**config.mk**
```make
export PLATFORM = asap7
export DESIGN_NAME = booth_seq_mult
export DESIGN_NICKNAME = d
export VERILOG_FILES = /design/src/rtl/booth_seq_mult.sv
export SDC_FILE = /design/constraint.sdc
export NUM_CORES = 1
export LEC_CHECK = 0
export BUFFER_PORTS_ARGS = -buffer_cell BUFx2_ASAP7_75t_R
export CAP_MARGIN = 20
export CORE_ASPECT_RATIO = 1.75
export CORE_MARGIN = 2.5
export CORE_UTILIZATION = 38
export CORNER = WC
export CTS_BUF_LIST = BUFx16f_ASAP7_75t_R
export CTS_CLUSTER_DIAMETER = 25
export CTS_CLUSTER_SIZE = 28
export DETAILED_ROUTE_END_ITERATION = 6
export GPL_TIMING_DRIVEN = 1
export HOLD_SLACK_MARGIN = 5.0
export SYNTH_ARGS = -nofsm -noshare
export SYNTH_HDL_FRONTEND = slang
export SYNTH_SLANG_ARGS = --single-unit
```
**constraint.sdc**
```tcl
# times in ps, capacitances in fF
create_clock -name clk -period 930 [get_ports clk]
set_input_delay 139.5 -clock clk [delete_from_list [all_inputs] [get_ports clk]]
set_output_delay 139.5 -clock clk [all_outputs]
set_load 1 [all_outputs]
```
**src/rtl/booth_seq_mult.sv**
```systemverilog
// booth_seq_mult
//   Sequential radix-4 Booth multiplier, 8x8 unsigned -> 16-bit product.
//   Five Booth digits are retired one per cycle through a single
//   partial-product selector and an 18-bit accumulator.
//
// Ports
//   clk          in   clock, rising edge
//   rst          in   asynchronous active-high reset
//   start        in   operand request, sampled only while in_ready=1
//   multiplicand in   [7:0] unsigned M
//   multiplier   in   [7:0] unsigned Y
//   in_ready     out  high only in IDLE
//   action       out  [2:0] Booth action of the digit being retired
//                     (000 zero, 100 +M, 010 +2M, 101 -M, 011 -2M)
//   product      out  [15:0] result register
//   out_valid    out  result available, held until accepted
//   out_ready    in   consumer accept
module booth_seq_mult (
  input  logic        clk,
  input  logic        rst,
  input  logic        start,
  input  logic [7:0]  multiplicand,
  input  logic [7:0]  multiplier,
  output logic        in_ready,
  output logic [2:0]  action,
  output logic [15:0] product,
  output logic        out_valid,
  input  logic        out_ready
);

  typedef enum logic [1:0] {
    IDLE,
    CALC,
    DONE
  } state_t;

  state_t      r_state;
  state_t      w_state_next;

  logic [7:0]  r_m;
  logic [9:0]  r_y;
  logic [17:0] r_acc;
  logic [2:0]  r_cnt;
  logic [15:0] r_product;
  logic        r_out_valid;
  logic [2:0]  r_action;

  logic        w_last;
  logic [2:0]  w_cnt_inc;
  logic [10:0] w_yx;
  logic [2:0]  w_trip_next;
  logic [9:0]  w_mag;
  logic [9:0]  w_pp;
  logic [17:0] w_pp_shift;
  logic [17:0] w_acc_next;

  // Triplet {Y[2i+1], Y[2i], Y[2i-1]} -> action code.
  // Bit 0 of the code marks a negative partial product.
  function automatic logic [2:0] f_recode(input logic [2:0] trip);
    logic [2:0] act;
    case (trip)
      3'b001, 3'b010: act = 3'b100;
      3'b011:         act = 3'b010;
      3'b100:         act = 3'b011;
      3'b101, 3'b110: act = 3'b101;
      default:        act = 3'b000;
    endcase
    return act;
  endfunction

  // ---------------- FSM ----------------
  always_ff @(posedge clk or posedge rst) begin
    if (rst) begin
      r_state <= IDLE;
    end else begin
      r_state <= w_state_next;
    end
  end

  always_comb begin
    w_state_next = r_state;
    in_ready     = 1'b0;
    case (r_state)
      IDLE: begin
        in_ready = 1'b1;
        if (start) begin
          w_state_next = CALC;
        end
      end
      CALC: begin
        if (w_last) begin
          w_state_next = DONE;
        end
      end
      DONE: begin
        if (r_out_valid && out_ready) begin
          w_state_next = IDLE;
        end
      end
      default: w_state_next = IDLE;
    endcase
  end

  // ---------------- Datapath ----------------
  assign w_last    = (r_cnt == 3'd4);
  assign w_cnt_inc = r_cnt + 3'd1;

  // Y with the implicit Y[-1]=0 appended, so digit i sits at bits [2i+2:2i].
  assign w_yx        = {r_y, 1'b0};
  assign w_trip_next = 3'(w_yx >> {w_cnt_inc, 1'b0});

  // The registered action already encodes the selector for the digit being
  // retired, so the partial product is built from it directly.
  always_comb begin
    w_mag = '0;
    if (r_action[2]) begin
      w_mag = {2'b00, r_m};
    end else if (r_action[1]) begin
      w_mag = {1'b0, r_m, 1'b0};
    end
  end

  assign w_pp       = r_action[0] ? (~w_mag + 10'd1) : w_mag;
  assign w_pp_shift = {{8{w_pp[9]}}, w_pp} << {r_cnt, 1'b0};
  assign w_acc_next = r_acc + w_pp_shift;

  always_ff @(posedge clk or posedge rst) begin
    if (rst) begin
      r_m         <= '0;
      r_y         <= '0;
      r_acc       <= '0;
      r_cnt       <= '0;
      r_product   <= '0;
      r_out_valid <= 1'b0;
      r_action    <= '0;
    end else begin
      case (r_state)
        IDLE: begin
          if (start) begin
            r_m      <= multiplicand;
            r_y      <= {2'b00, multiplier};
            r_acc    <= '0;
            r_cnt    <= '0;
            r_action <= f_recode({multiplier[1:0], 1'b0});
          end
        end
        CALC: begin
          r_acc <= w_acc_next;
          r_cnt <= w_cnt_inc;
          if (w_last) begin
            r_product   <= w_acc_next[15:0];
            r_out_valid <= 1'b1;
            r_action    <= '0;
          end else begin
            r_action <= f_recode(w_trip_next);
          end
        end
        DONE: begin
          if (out_ready) begin
            r_out_valid <= 1'b0;
          end
        end
        default: ;
      endcase
    end
  end

  assign action    = r_action;
  assign product   = r_product;
  assign out_valid = r_out_valid;

endmodule

```
Yosys cells after proc, flatten, opt, wreduce, memory -nomap -nowiden
Index checks and enable logic that the tools add are counted.

Memories kept: 0. Latch bits: 0. Register bits after elaboration: 59. Memory bits (read-only): 0. Memory bits (writable): 0. Bits of input ports: 20. Output and inout port bits: 21. Logic and storage cells: 61.

Reduce and logical (&&, ||, !) cells: 11. Multiplexer cells: 20. Shift operators: 2. Bitwise operators: 1. Div/mod/pow operators: 0. Eq/ne operators: 16. $lt $le $gt $ge: 0. Multiply operators: 0. Add/sub/neg operators: 3.

Operators by type and width (number): 18-bit case mux with 2 select lines (1); 18-bit adder (1); 18-bit 2-to-1 mux (1); 9-bit 2-to-1 mux (2); 18-bit by 4-bit << shifter with 18-bit output (1); 3-bit equality test (second input constant) (4); 3-bit case mux with 2 select lines (2); 3-bit case mux with 4 select lines (1); 10-bit by 1-bit adder with 10-bit output (second input constant) (1); 10-bit 2-to-1 mux (1); 10-bit inverter (1); 3-bit 2-to-1 mux (3); 3-bit case mux with 3 select lines (1); 9-bit by 4-bit right shift with 3-bit output (1); 2-bit inequality test (second input constant) (4); 2-bit equality test (second input constant) (3); 3-bit by 2-bit equality test with 1-bit output (second input constant) (2); 2-bit 2-to-1 mux (3); 2-bit case mux with 3 select lines (1); 2-bit AND reduction (3); 3-bit AND reduction (2); 2-bit by 1-bit equality test with 1-bit output (second input constant) (2); 2-bit nonzero test (2); 2-bit OR reduction (2); 6 further kinds (8).

Depth between registers and ports, before layout
Gate-level depths: netlist of run 1.

Depth after elaboration: 8. Mapped depth: 18. Mapped depth without buffers: 14.

Worst setup path before layout of run 1
No wires, ideal clock.

Path kind: flip-flop to flip-flop. From: reg r_action[2] (netlist: action[2]). To: reg r_acc[14]. Library setup time: 33.3 ps. Period minus slack after synthesis: 753.3 ps. Data arrival time: 720.0 ps. Stages on the path, launching flop included: 17. Path buffers: 3. Path slack: 176.7 ps. Required time: 896.7 ps. Cells stage by stage: DFFASRHQNx1 > BUFx6f > BUFx12f > OR4x1 > AO31x2 > OR2x2 > FAx1 > INVx1 > MAJx2 > MAJx2 > AOI211x1 > OA211x2 > OA211x2 > AO21x1 > XNOR2x1 > AO32x1 > BUFx2.

Word-level cells in the longest chain between the ends: 7.

RTL lines: start, declared (line 46) `logic [2:0] r_action;`; start signal, assigned (line 144) `r_action <= f_recode({multiplier[1:0], 1'b0});`; start signal, assigned (line 155) `r_action <= f_recode(w_trip_next);`; 9-bit 2-to-1 mux * (line 116) `if (r_action[2]) begin`; 10-bit inverter (line 123) `assign w_pp = r_action[0] ? (~w_mag + 10'd1) : w_mag;`; 10-bit by 1-bit adder with 10-bit output (line 123); 10-bit 2-to-1 mux * (line 123); 18-bit by 4-bit << shifter with 18-bit output * (line 124) `assign w_pp_shift = {{8{w_pp[9]}}, w_pp} << {r_cnt, 1'b0};`; 18-bit adder * (line 125) `assign w_acc_next = r_acc + w_pp_shift;`; 18-bit case mux with 2 select lines * (line 137) `case (r_state)`; end signal, assigned (line 148) `r_acc <= w_acc_next;`; end, declared (line 42) `logic [17:0] r_acc;`.

Mark *: on every way between the ends. The rest lies on a longest branch, timed or not. A chain may end at the register's enable or synchronous reset.

Worst setup path after layout of run 1
From: reg r_action[2] (netlist: action[2]). To: reg r_acc[11].

Same word-level chain as after synthesis.

==> results_dict.tcl, run 1 <==
set metrics [dict create \
    crit_slowest_cell "DFFASRHQNx1" \
    drtIter0Drc 164 \
    required_ps 960 \
    synth-compound-area-share_pct 34.0 \
    wire_per_inst_um 2.15 \
    htree_levels 3 \
    r2r-end "r_acc[11]" \
    setup_tns_ps 0 \
    syn_area_per_cell_um2 0.132 \
    fin_skew_ps 4.76 \
    cts_tree "done" \
    max-cap-violations 0 \
    yosysSeqAreaShare_pct 29.0 \
    worstHoldPathCells 1 \
    pre_cts_slack_ps 107 \
    ys_types 45 \
    die_w_um 15.6 \
    cp_max_fo 18 \
    dpl_cell_area_um2 80.9 \
    rows 67 \
    grt_max_degree 36 \
    track_usage_pct 5.52 \
    design_area_um2 84.1 \
    setup_ws_ps 99.0 \
    chipHeight_um 23.5 \
    critPathLaunchType "flip-flop" \
    hpwl_um 1360 \
    clk_path_buf_depth 2 \
    crit_start "action[2]" \
    clk_pin_slew_worst_paths_ps 14 \
    synth_xor_area_share_pct 6.74 \
    synthTopCellsByArea "DFFASRHQNx1 (29%), OA21x2 (7.0%), AO21x1 (5.6%), NAND2x1 (4.9%), XNOR2x2 (4.7%)" \
    areaGrowthSynthToFinish_pct 13.1 \
    drive_above_1_share_pct 38.5 \
    crit_path_end_kind "flip-flop" \
    holdCritPathClass "reg -> reg" \
    initial_utilization_pct 39.1 \
    ant_nets 0 \
    root_buffer "BUFx16f" \
    ff2ff_setup_slack_ps 99 \
    cts_setup_buffers 0 \
    syn_inst 564 \
    finalCriticalPeriod_ps 831 \
    fmaxAchievable_mhz 1200 \
    ctsHoldBuffers 0 \
    synth_common_cells "DFFASRHQNx1 (57), OA21x2 (51), INVx1 (50), AO21x1 (48), NAND2x1 (42)" \
    diodes 0 \
    clk_latency_ps 66 \
    setup_viol 0 \
    cts_sinks 57 \
    io_buffers 40 \
    fin_crit_sh_pct 89.4 \
    min_to "product[0]" \
    maxSlewViolCount 0 \
    grt_overflow 0 \
    wl_um 1670 \
    viasPerCell 6.76 \
    synth_comb_area_leader "compound AO/OA/AOI/OAI gates" \
    yosys.area.top_type "DFFASRHQNx1" \
    synthMostInstantiatedCell "DFFASRHQNx1" \
    die_area_um2 366 \
    grt_pass1_vias 5006 \
    gp_congestion 0.615 \
    cts_resized 0 \
    worst_path_largest_cell_delay_ps 139 \
    synth_simple_gate_area_share_pct 19.6 \
    dr_total_vias 5256 \
    critPathArrivalTime_ps 861 \
    hold_violations 0 \
    grt_pass1_wl_um 2630 \
    top_level_ports 41 \
    r2r-start "action[2]" \
    hp-start "product[0]" \
    drt_first_pass_iters 4 \
    ff2ff_path_depth 13 \
    path_class "reg -> reg" \
    synthAdderAreaFrac_pct 2.57 \
    fin_util_pct 44.2 \
    post-route-drc-count 0 \
    ys_ff_latch 57 \
    cts_buffers 9 \
    crit_chain "BUFx6f > AO21x2 > AO21x2 > AO221x1 > AO221x1 > AND3x1 > MAJx2 > OA211x2 > OR4x1 > AND2x2 > OA21x2 > XOR2x2 > AO32x1" \
    yosys_warnings 1 \
    tightest_slew_ps 204 \
    coreArea_um2 190 \
    ys.flop_type "DFFASRHQNx1" \
    syn_area_um2 74.4 \
    status "completed" \
    synth_top_area_share_pct 29.0 \
    async_flop_share_pct 100 \
    relSlewSlack_pct 36.2 \
    design.final.nets 661 \
    rsz0062_at_grt "false" \
]
critical path, delay by kind of cell, from the launching register on:
kind / cells / cell delay [ps]
buffers and inverters: 1 / 61
DFF: 1 / 139
and+or+nand+nor: 3 / 138
adders and majority gates: 1 / 47
xor gates and xnor gates: 1 / 50
AOI/OAI and AO/OA: 7 / 356
layout make-up:
type,count,area (um^2)
clock buffers,9,2.89
repair buffers,51,3.81
fillers,1014,106
tie cells,57,2.49
clock inverters,6,0.350
multi-input cells,413,46.8
inverters,51,2.27
well taps,134,3.91
flip-flops and latches,57,21.6
sequential cells by signal, summed over array words and instances (netlist names):
register   count
r_cnt          3
product       16
action         3
r_acc         16
r_m            8
out_valid      1
r_y            8
r_state        2
worst max-delay path by stage:
stage | end | slack (ps) | cells after the start
2_1_floorplan | r_acc[14] | 177 | 16
3_3_place_gp | r_acc[11] | 119 | 13
3_5_place_dp | r_acc[11] | 107 | 13
4_1_cts | r_acc[11] | 107 | 13
5_1_grt | r_acc[14] | 78 | 14
6_report | r_acc[11] | 99 | 13
cell families (layout without fill, tap and decap cells):
group	after synthesis	in the layout
flip-flops	57	57
buffers and inverters	93	117
AND/OR/NAND/NOR	160	160
AO/OA/AOI/OAI	208	208
XOR/XNOR	31	31
other	1	57
adder cells (fa/ha/maj)	14	14
metal layers:
layer	routed length (um)	vias to the layer above	share of wire [%]	global-route usage, %
M1	-	2066	-	-
M2	539	2944	32	9.51
M3	951	199	57	12.9
M4	120	43	7.2	2.00
M5	61	2	3.6	2.03
M6	0	2	0	0
M7	1	-	0.060	0
metrics by stage:
step	std cells	hold WS, ps
finish	778	83.8
global route	778	88.4
CTS	778	85.0
detailed placement	763	84.1
global placement	763	84.4
floorplan	620	80.3
layout by cell type (no fill, tap or decap), types with 4 or more instances in the layout:
cell	n
OA31x2	7
DFFASRHQNx1	57
OA21x2	51
OR2x2	23
AO221x1	7
INVx1	50
AND2x2	26
NAND2x1	42
OA211x2	14
AOI221x1	4
AND3x1	12
OAI22x1	7
BUFx2	49
OR3x1	14
NOR2x1	23
MAJx2	13
AOI211x1	4
OAI21x1	17
XNOR2x2	22
AO32x1	11
AO31x2	9
OR4x1	6
AOI21x1	18
TIEHIx1	57
BUFx16f	9
AO21x1	48
AND4x1	6
INVx2	5
XOR2x2	6
Power of run 1 is not shown: default switching activity piles up to over one toggle a cycle in this logic, so the estimate is an artifact.
==> inputs of run 2 (changes only) <==
- ABC_AREA: default -> 1
==> run 2 against run 1 <==
Critical path depth grew 6. Die area increased by 2.1%. Critical endpoint is now r_acc[13]. Cell count up 9.8%. Worst setup slack got worse by 43 ps. Register-to-register slack worse by 43 ps. First-iteration DRC count down 75%. Count of clock-buffer cells in the layout unchanged. Maximum frequency shrank 4.9%. Flip-flop and latch count did not move. Via count decreased by 1.3%. Critical path type unchanged. Highest routed layer is now M5.
==> results_dict.tcl, run 2 <==
set metrics [dict create \
    status "completed" \
    cts_setup_buffers 0 \
    p_int_uw 94.3 \
    async_flop_share_pct 100 \
    switching_share_pct 24.6 \
    m4_length_um 89 \
    setup_tns_ps 0 \
    power_density_nw_per_um2 1460 \
    synth_simple_gate_area_share_pct 27.1 \
    drtIter0Drc 41 \
    p_clk_share_pct 65.0 \
    wl_um 1650 \
    fmaxAchievable_mhz 1140 \
    grt_overflow 0 \
    crit_chain "BUFx5 > NOR2x1 > AOI21x1 > NAND2x1 > OAI21x1 > NAND2x1 > AOI21x1 > OAI21x1 > AOI21x1 > INVx1 > AOI21x1 > NOR2x1 > NAND2x1 > NOR2x2 > NAND3x1 > INVx1 > OAI21x1 > NAND2x1 > OAI21x1" \
    cts_sinks 57 \
    ys.flop_type "DFFASRHQNx1" \
    relSlewSlack_pct 29.3 \
    drive_above_1_share_pct 19.8 \
    nFillCells 1020 \
    gp_congestion 0.578 \
    fin_skew_ps 5.40 \
    dr_total_vias 5187 \
    die_w_um 15.7 \
    synth_xor_area_share_pct 5.24 \
    mostFrequentLayoutCells "INVx1 (104), NOR2x1 (89), AOI21x1 (62), OAI21x1 (59)" \
    synth_top_area_share_pct 28.2 \
    diodes 0 \
    cts_buffers 9 \
    finalCriticalPeriod_ps 874 \
    m2Wirelength_um 510 \
    yosysSeqAreaShare_pct 28.2 \
    ant_nets 0 \
    areaGrowthSynthToFinish_pct 13.5 \
    wire_per_inst_um 1.93 \
    p_seq_share_pct 31.3 \
    rows 68 \
    max-cap-violations 0 \
    top_level_ports 41 \
    crit_path_end_kind "flip-flop" \
    cts_resized 0 \
    design.final.nets 734 \
    track_usage_pct 5.50 \
    tightest_slew_ps 226 \
    dp.cells 838 \
    ctsHoldBuffers 0 \
    coreArea_um2 195 \
    synthTopCellsByArea "DFFASRHQNx1 (28%), NOR2x1 (10%), AOI21x1 (9.4%), OAI21x1 (9.0%), NAND2x1 (6.1%)" \
    hold_violations 0 \
    setup_viol 0 \
    cts_tree "done" \
    peakVddDrop_mv 1.01 \
    cp_max_fo 15 \
    crit_slowest_cell "DFFASRHQNx1" \
    clk_path_buf_depth 2 \
    die_area_um2 374 \
    syn_area_um2 76.5 \
    synth_common_cells "INVx1 (103), NOR2x1 (89), AOI21x1 (62), OAI21x1 (59), DFFASRHQNx1 (57)" \
    synthAdderAreaFrac_pct 0.267 \
    dpl_cell_area_um2 83.5 \
    required_ps 955 \
    drt_first_pass_iters 4 \
    synthMostInstantiatedCell "INVx1" \
    holdCritPathClass "reg -> reg" \
    post-route-drc-count 0 \
    initial_utilization_pct 39.2 \
    m3_length_um 1010 \
    grt_max_degree 34 \
    leakage_uw 1.14 \
    chipHeight_um 23.8 \
    grt_pass1_wl_um 2640 \
    fin_crit_sh_pct 94.0 \
    rsz0062_at_grt "false" \
    critPathLaunchType "flip-flop" \
    syn_area_per_cell_um2 0.122 \
    switchingPower_uw 31.1 \
    fin_cells 854 \
    grt_pass1_vias 5187 \
    htree_levels 3 \
    maxSlewViolCount 0 \
    path_class "reg -> reg" \
    synth-compound-area-share_pct 28.8 \
    comb_power_share_pct 3.7 \
    yosys_warnings 1 \
    io_buffers 40 \
    final_common_cell "INVx1" \
    syn_inst 627 \
    design_area_um2 86.9 \
    viasPerCell 6.07 \
    critPathArrivalTime_ps 899 \
    hpwl_um 1420 \
    worst_path_largest_cell_delay_ps 123 \
    ys_types 39 \
    clk_pin_slew_worst_paths_ps 15 \
    clk_latency_ps 66 \
    ys_ff_latch 57 \
    whs_ps 96.3 \
    yosys.area.top_type "DFFASRHQNx1" \
    fin_util_pct 44.5 \
    root_buffer "BUFx16f" \
    synth_comb_area_leader "compound AO/OA/AOI/OAI gates" \
]
[run 2: cell count changes in the layout (fill, tap and decap cells not counted), moves of 10 or more]
cell / change
OR3x1: -13
OAI21x1: +42
INVx1: +54
NAND3x1: +12
NOR2x1: +66
XOR2x2: +19
OA21x2: -42
AND2x2: -10
AOI21x1: +44
NAND2x1: +11
XNOR2x2: -22
OA211x2: -14
MAJx2: -13
OR2x2: -21
[run 2: path summary, 6_finish.rpt]
kind | from | to | slack, ps | depth (start not counted)
setup / recovery | action[2] | r_acc[13] | 56 | 19
hold / removal | r_acc[7] | r_acc[7] | 96 | 1
setup reg to reg | action[2] | r_acc[13] | 56 | 19
hold reg to reg | r_acc[7] | r_acc[7] | 96 | 1
max in group asynchronous | rst | r_acc[12] | 648 | 3
min in group asynchronous | rst | out_valid | 100 | 2
[run 2: kinds of logic after synthesis]
group                      Yosys count
other                                1
xor gates and xnor gates            25
adders and majority gates            1
AOI/OAI and AO/OA                  196
and+or+nand+nor                    209
buffers and inverters              138
DFF                                 57
[run 2: per-stage QoR]
stage	setup slack, ps	total power, uW
final	56.0	127
after global routing	13.0	130
after CTS	53.0	127
after detailed placement	55.3	45.0
after global placement	65.8	44.9
after floorplan	186	43.6
[run 2: power groups by stage]
stage               combinational, uW  sequential, uW  clock, uW
floorplan                        3.16            40.4          0
global placement                 4.62            40.3          0
detailed placement               4.64            40.3          0
CTS                              4.64            39.7       83.1
global route                     5.00            39.6       85.3
finish                           4.68            39.7       82.2
[run 2: worst max-delay path: cells and delay by family, from the launching register on]
family	cells	cell delay [ps]
flip-flops	1	123
AO/OA/AOI/OAI	8	280
AND/OR/NAND/NOR	8	290
buffers and inverters	3	132
[run 2: layout make-up]
cell class	instances	area, um^2	share of cell area [%]
Clock inverter	7	0.481	0.554
Clock buffer	9	2.89	3.32
Tap cell	136	3.97	4.56
Multi-Input combinational cell	431	47.0	54.1
Timing Repair Buffer	49	3.62	4.16
Inverter	108	4.86	5.59
Tie cell	57	2.49	2.87
Sequential cell	57	21.6	24.9
[run 2: per-layer routing]
metal | GRT usage (%) | share of wire (%) | vias to the layer above
M2 | 8.99 | 31 | 2883
M5 | 1.23 | 2.5 | 0
M4 | 1.78 | 5.4 | 34
M3 | 14.0 | 61 | 146
M1 | - | - | 2124
M7 | 0 | 0 | -
M6 | 0 | 0 | 0
Power figures use the tool's default switching activity.
==> inputs of run 3 (changes only) <==
- PLACE_DENSITY_LB_ADDON: default -> 0.25
- SETUP_SLACK_MARGIN: default -> 40.0
==> run 3 against run 2 <==
Count of clock-buffer cells in the layout did not move. Maximum frequency rose by 3.4%. Core utilization did not move. Sequential share of layout area did not move. Routed wire length rose by 2.1%. Cell count did not move. Via count rose by 2.9%. First-iteration DRC count rose by 59%. Global-route usage rose by 0.052 points. Largest power group unchanged. Highest routed layer unchanged.
==> results_dict.tcl, run 3 (synthesis results as in run 2) <==
set metrics [dict create \
    cts_resized 0 \
    initial_utilization_pct 39.2 \
    path_class "reg -> reg" \
    drtIter0Drc 65 \
    peakVddDrop_mv 0.853 \
    htree_levels 3 \
    fin_cells 854 \
    final_common_cell "INVx1" \
    cp_max_fo 8 \
    leakage_uw 1.14 \
    viasPerCell 6.25 \
    finalCriticalPeriod_ps 845 \
    holdCritPathClass "reg -> reg" \
    power_density_nw_per_um2 1460 \
    fin_skew_ps 5.19 \
    track_usage_pct 5.55 \
    post-route-drc-count 0 \
    cts_setup_buffers 0 \
    clk_path_buf_depth 2 \
    grt_max_degree 38 \
    die_area_um2 374 \
    grt_pass1_vias 5074 \
    relSlewSlack_pct 26.5 \
    worst_path_largest_cell_delay_ps 147 \
    io_buffers 40 \
    design_power_total_uw 127 \
    drive_above_1_share_pct 19.9 \
    rsz0062_at_grt "false" \
    top_level_ports 41 \
    m3_length_um 1020 \
    mostFrequentLayoutCells "INVx1 (103), NOR2x1 (89), AOI21x1 (62), OAI21x1 (59)" \
    grt_overflow 0 \
    tightest_slew_ps 235 \
    gp_congestion 0.584 \
    path_delay_family "simple AND/OR/NAND/NOR gates" \
    critPathBufInv 3 \
    crit_path_end_kind "flip-flop" \
    dr_total_vias 5338 \
    areaGrowthSynthToFinish_pct 13.5 \
    fin_crit_sh_pct 90.9 \
    coreArea_um2 195 \
    rows 68 \
    whs_ps 97.3 \
    setup_viol 0 \
    status "completed" \
    max-cap-violations 0 \
    wire_per_inst_um 1.97 \
    m2Wirelength_um 513 \
    setup_tns_ps 0 \
    fmaxAchievable_mhz 1180 \
    ant_nets 0 \
    required_ps 955 \
    root_buffer "BUFx16f" \
    design.final.nets 734 \
    chipHeight_um 23.8 \
    m4_length_um 105 \
    grt_pass1_wl_um 2650 \
    cts_sinks 57 \
    critPathArrivalTime_ps 870 \
    drt_first_pass_iters 4 \
    cts_tree "done" \
    diodes 0 \
    ctsHoldBuffers 0 \
    clk_latency_ps 66 \
    wl_um 1690 \
    dp.cells 838 \
    maxSlewViolCount 0 \
    hold_violations 0 \
    hpwl_um 1430 \
    cts_buffers 9 \
    crit_slowest_cell "DFFASRHQNx1" \
    critPathLaunchType "flip-flop" \
    die_w_um 15.7 \
    clk_pin_slew_worst_paths_ps 15 \
    crit_chain "BUFx2 > NOR2x1 > AOI21x1 > NAND2x2 > NOR2x1 > AOI21x1 > NOR2x2 > NAND2x2 > OAI21x1 > AOI21x1 > INVx2 > AOI21x1 > NOR2x2 > NAND2x2 > NOR2x2 > NAND3x2 > INVx2 > OAI21x1 > NAND2x2 > OAI21x1" \
]
==> run 3: cell types whose count changed in the layout (fill, tap and decap cells not counted) <==
cell,delta
INVx2,+2
INVx1,-1
INVx3,-1
==> run 3: layout make-up <==
type,count,area (um^2)
Clock buffer,9,2.89
Clock inverter,7,0.481
Fill cell,1027,108
Inverter,108,4.86
Multi-Input combinational cell,431,47.0
Sequential cell,57,21.6
Tap cell,136,3.97
Tie cell,57,2.49
Timing Repair Buffer,49,3.62
==> run 3: routing by layer <==
metal,vias to the layer above,GRT usage (%),part of all wire [%]
M1,2125,-,-
M2,2992,9.27,30
M3,184,14.1,61
M4,37,1.71,6.2
M5,0,1.22,2.5
M6,0,0,0
M7,-,0,0
==> run 3: worst paths after layout <==
check                      slack (ps)         to  cells after the start  startpoint
min in group asynchronous         118  out_valid                      2         rst
min                                97   r_acc[7]                      1    r_acc[7]
max                                85  r_acc[14]                     20   action[1]
min reg2reg                        97   r_acc[7]                      1    r_acc[7]
max reg2reg                        85  r_acc[14]                     20   action[1]
max in group asynchronous         650  action[2]                      3         rst
==> run 3: where the power goes <==
| part | switching, uW | internal, uW | leakage (uW) |
|---|---|---|---|
| Sequential | 0 | 39.5 | 0.137 |
| Combinational | 2.85 | 0.933 | 0.928 |
| Clock | 29.0 | 53.8 | 0.0704 |
==> run 3: through the flow <==
| stage | cell area (um^2) | utilization (%) | setup WS, ps |
|---|---|---|---|
| 2_1_floorplan | 79.0 | - | 186 |
| 3_3_place_gp | 83.5 | 42.8 | 103 |
| 3_5_place_dp | 83.5 | 42.8 | 87.3 |
| 4_1_cts | 86.9 | 44.5 | 84.4 |
| 5_1_grt | 86.9 | 44.5 | 49.0 |
| 6_report | 86.9 | 44.5 | 84.7 |
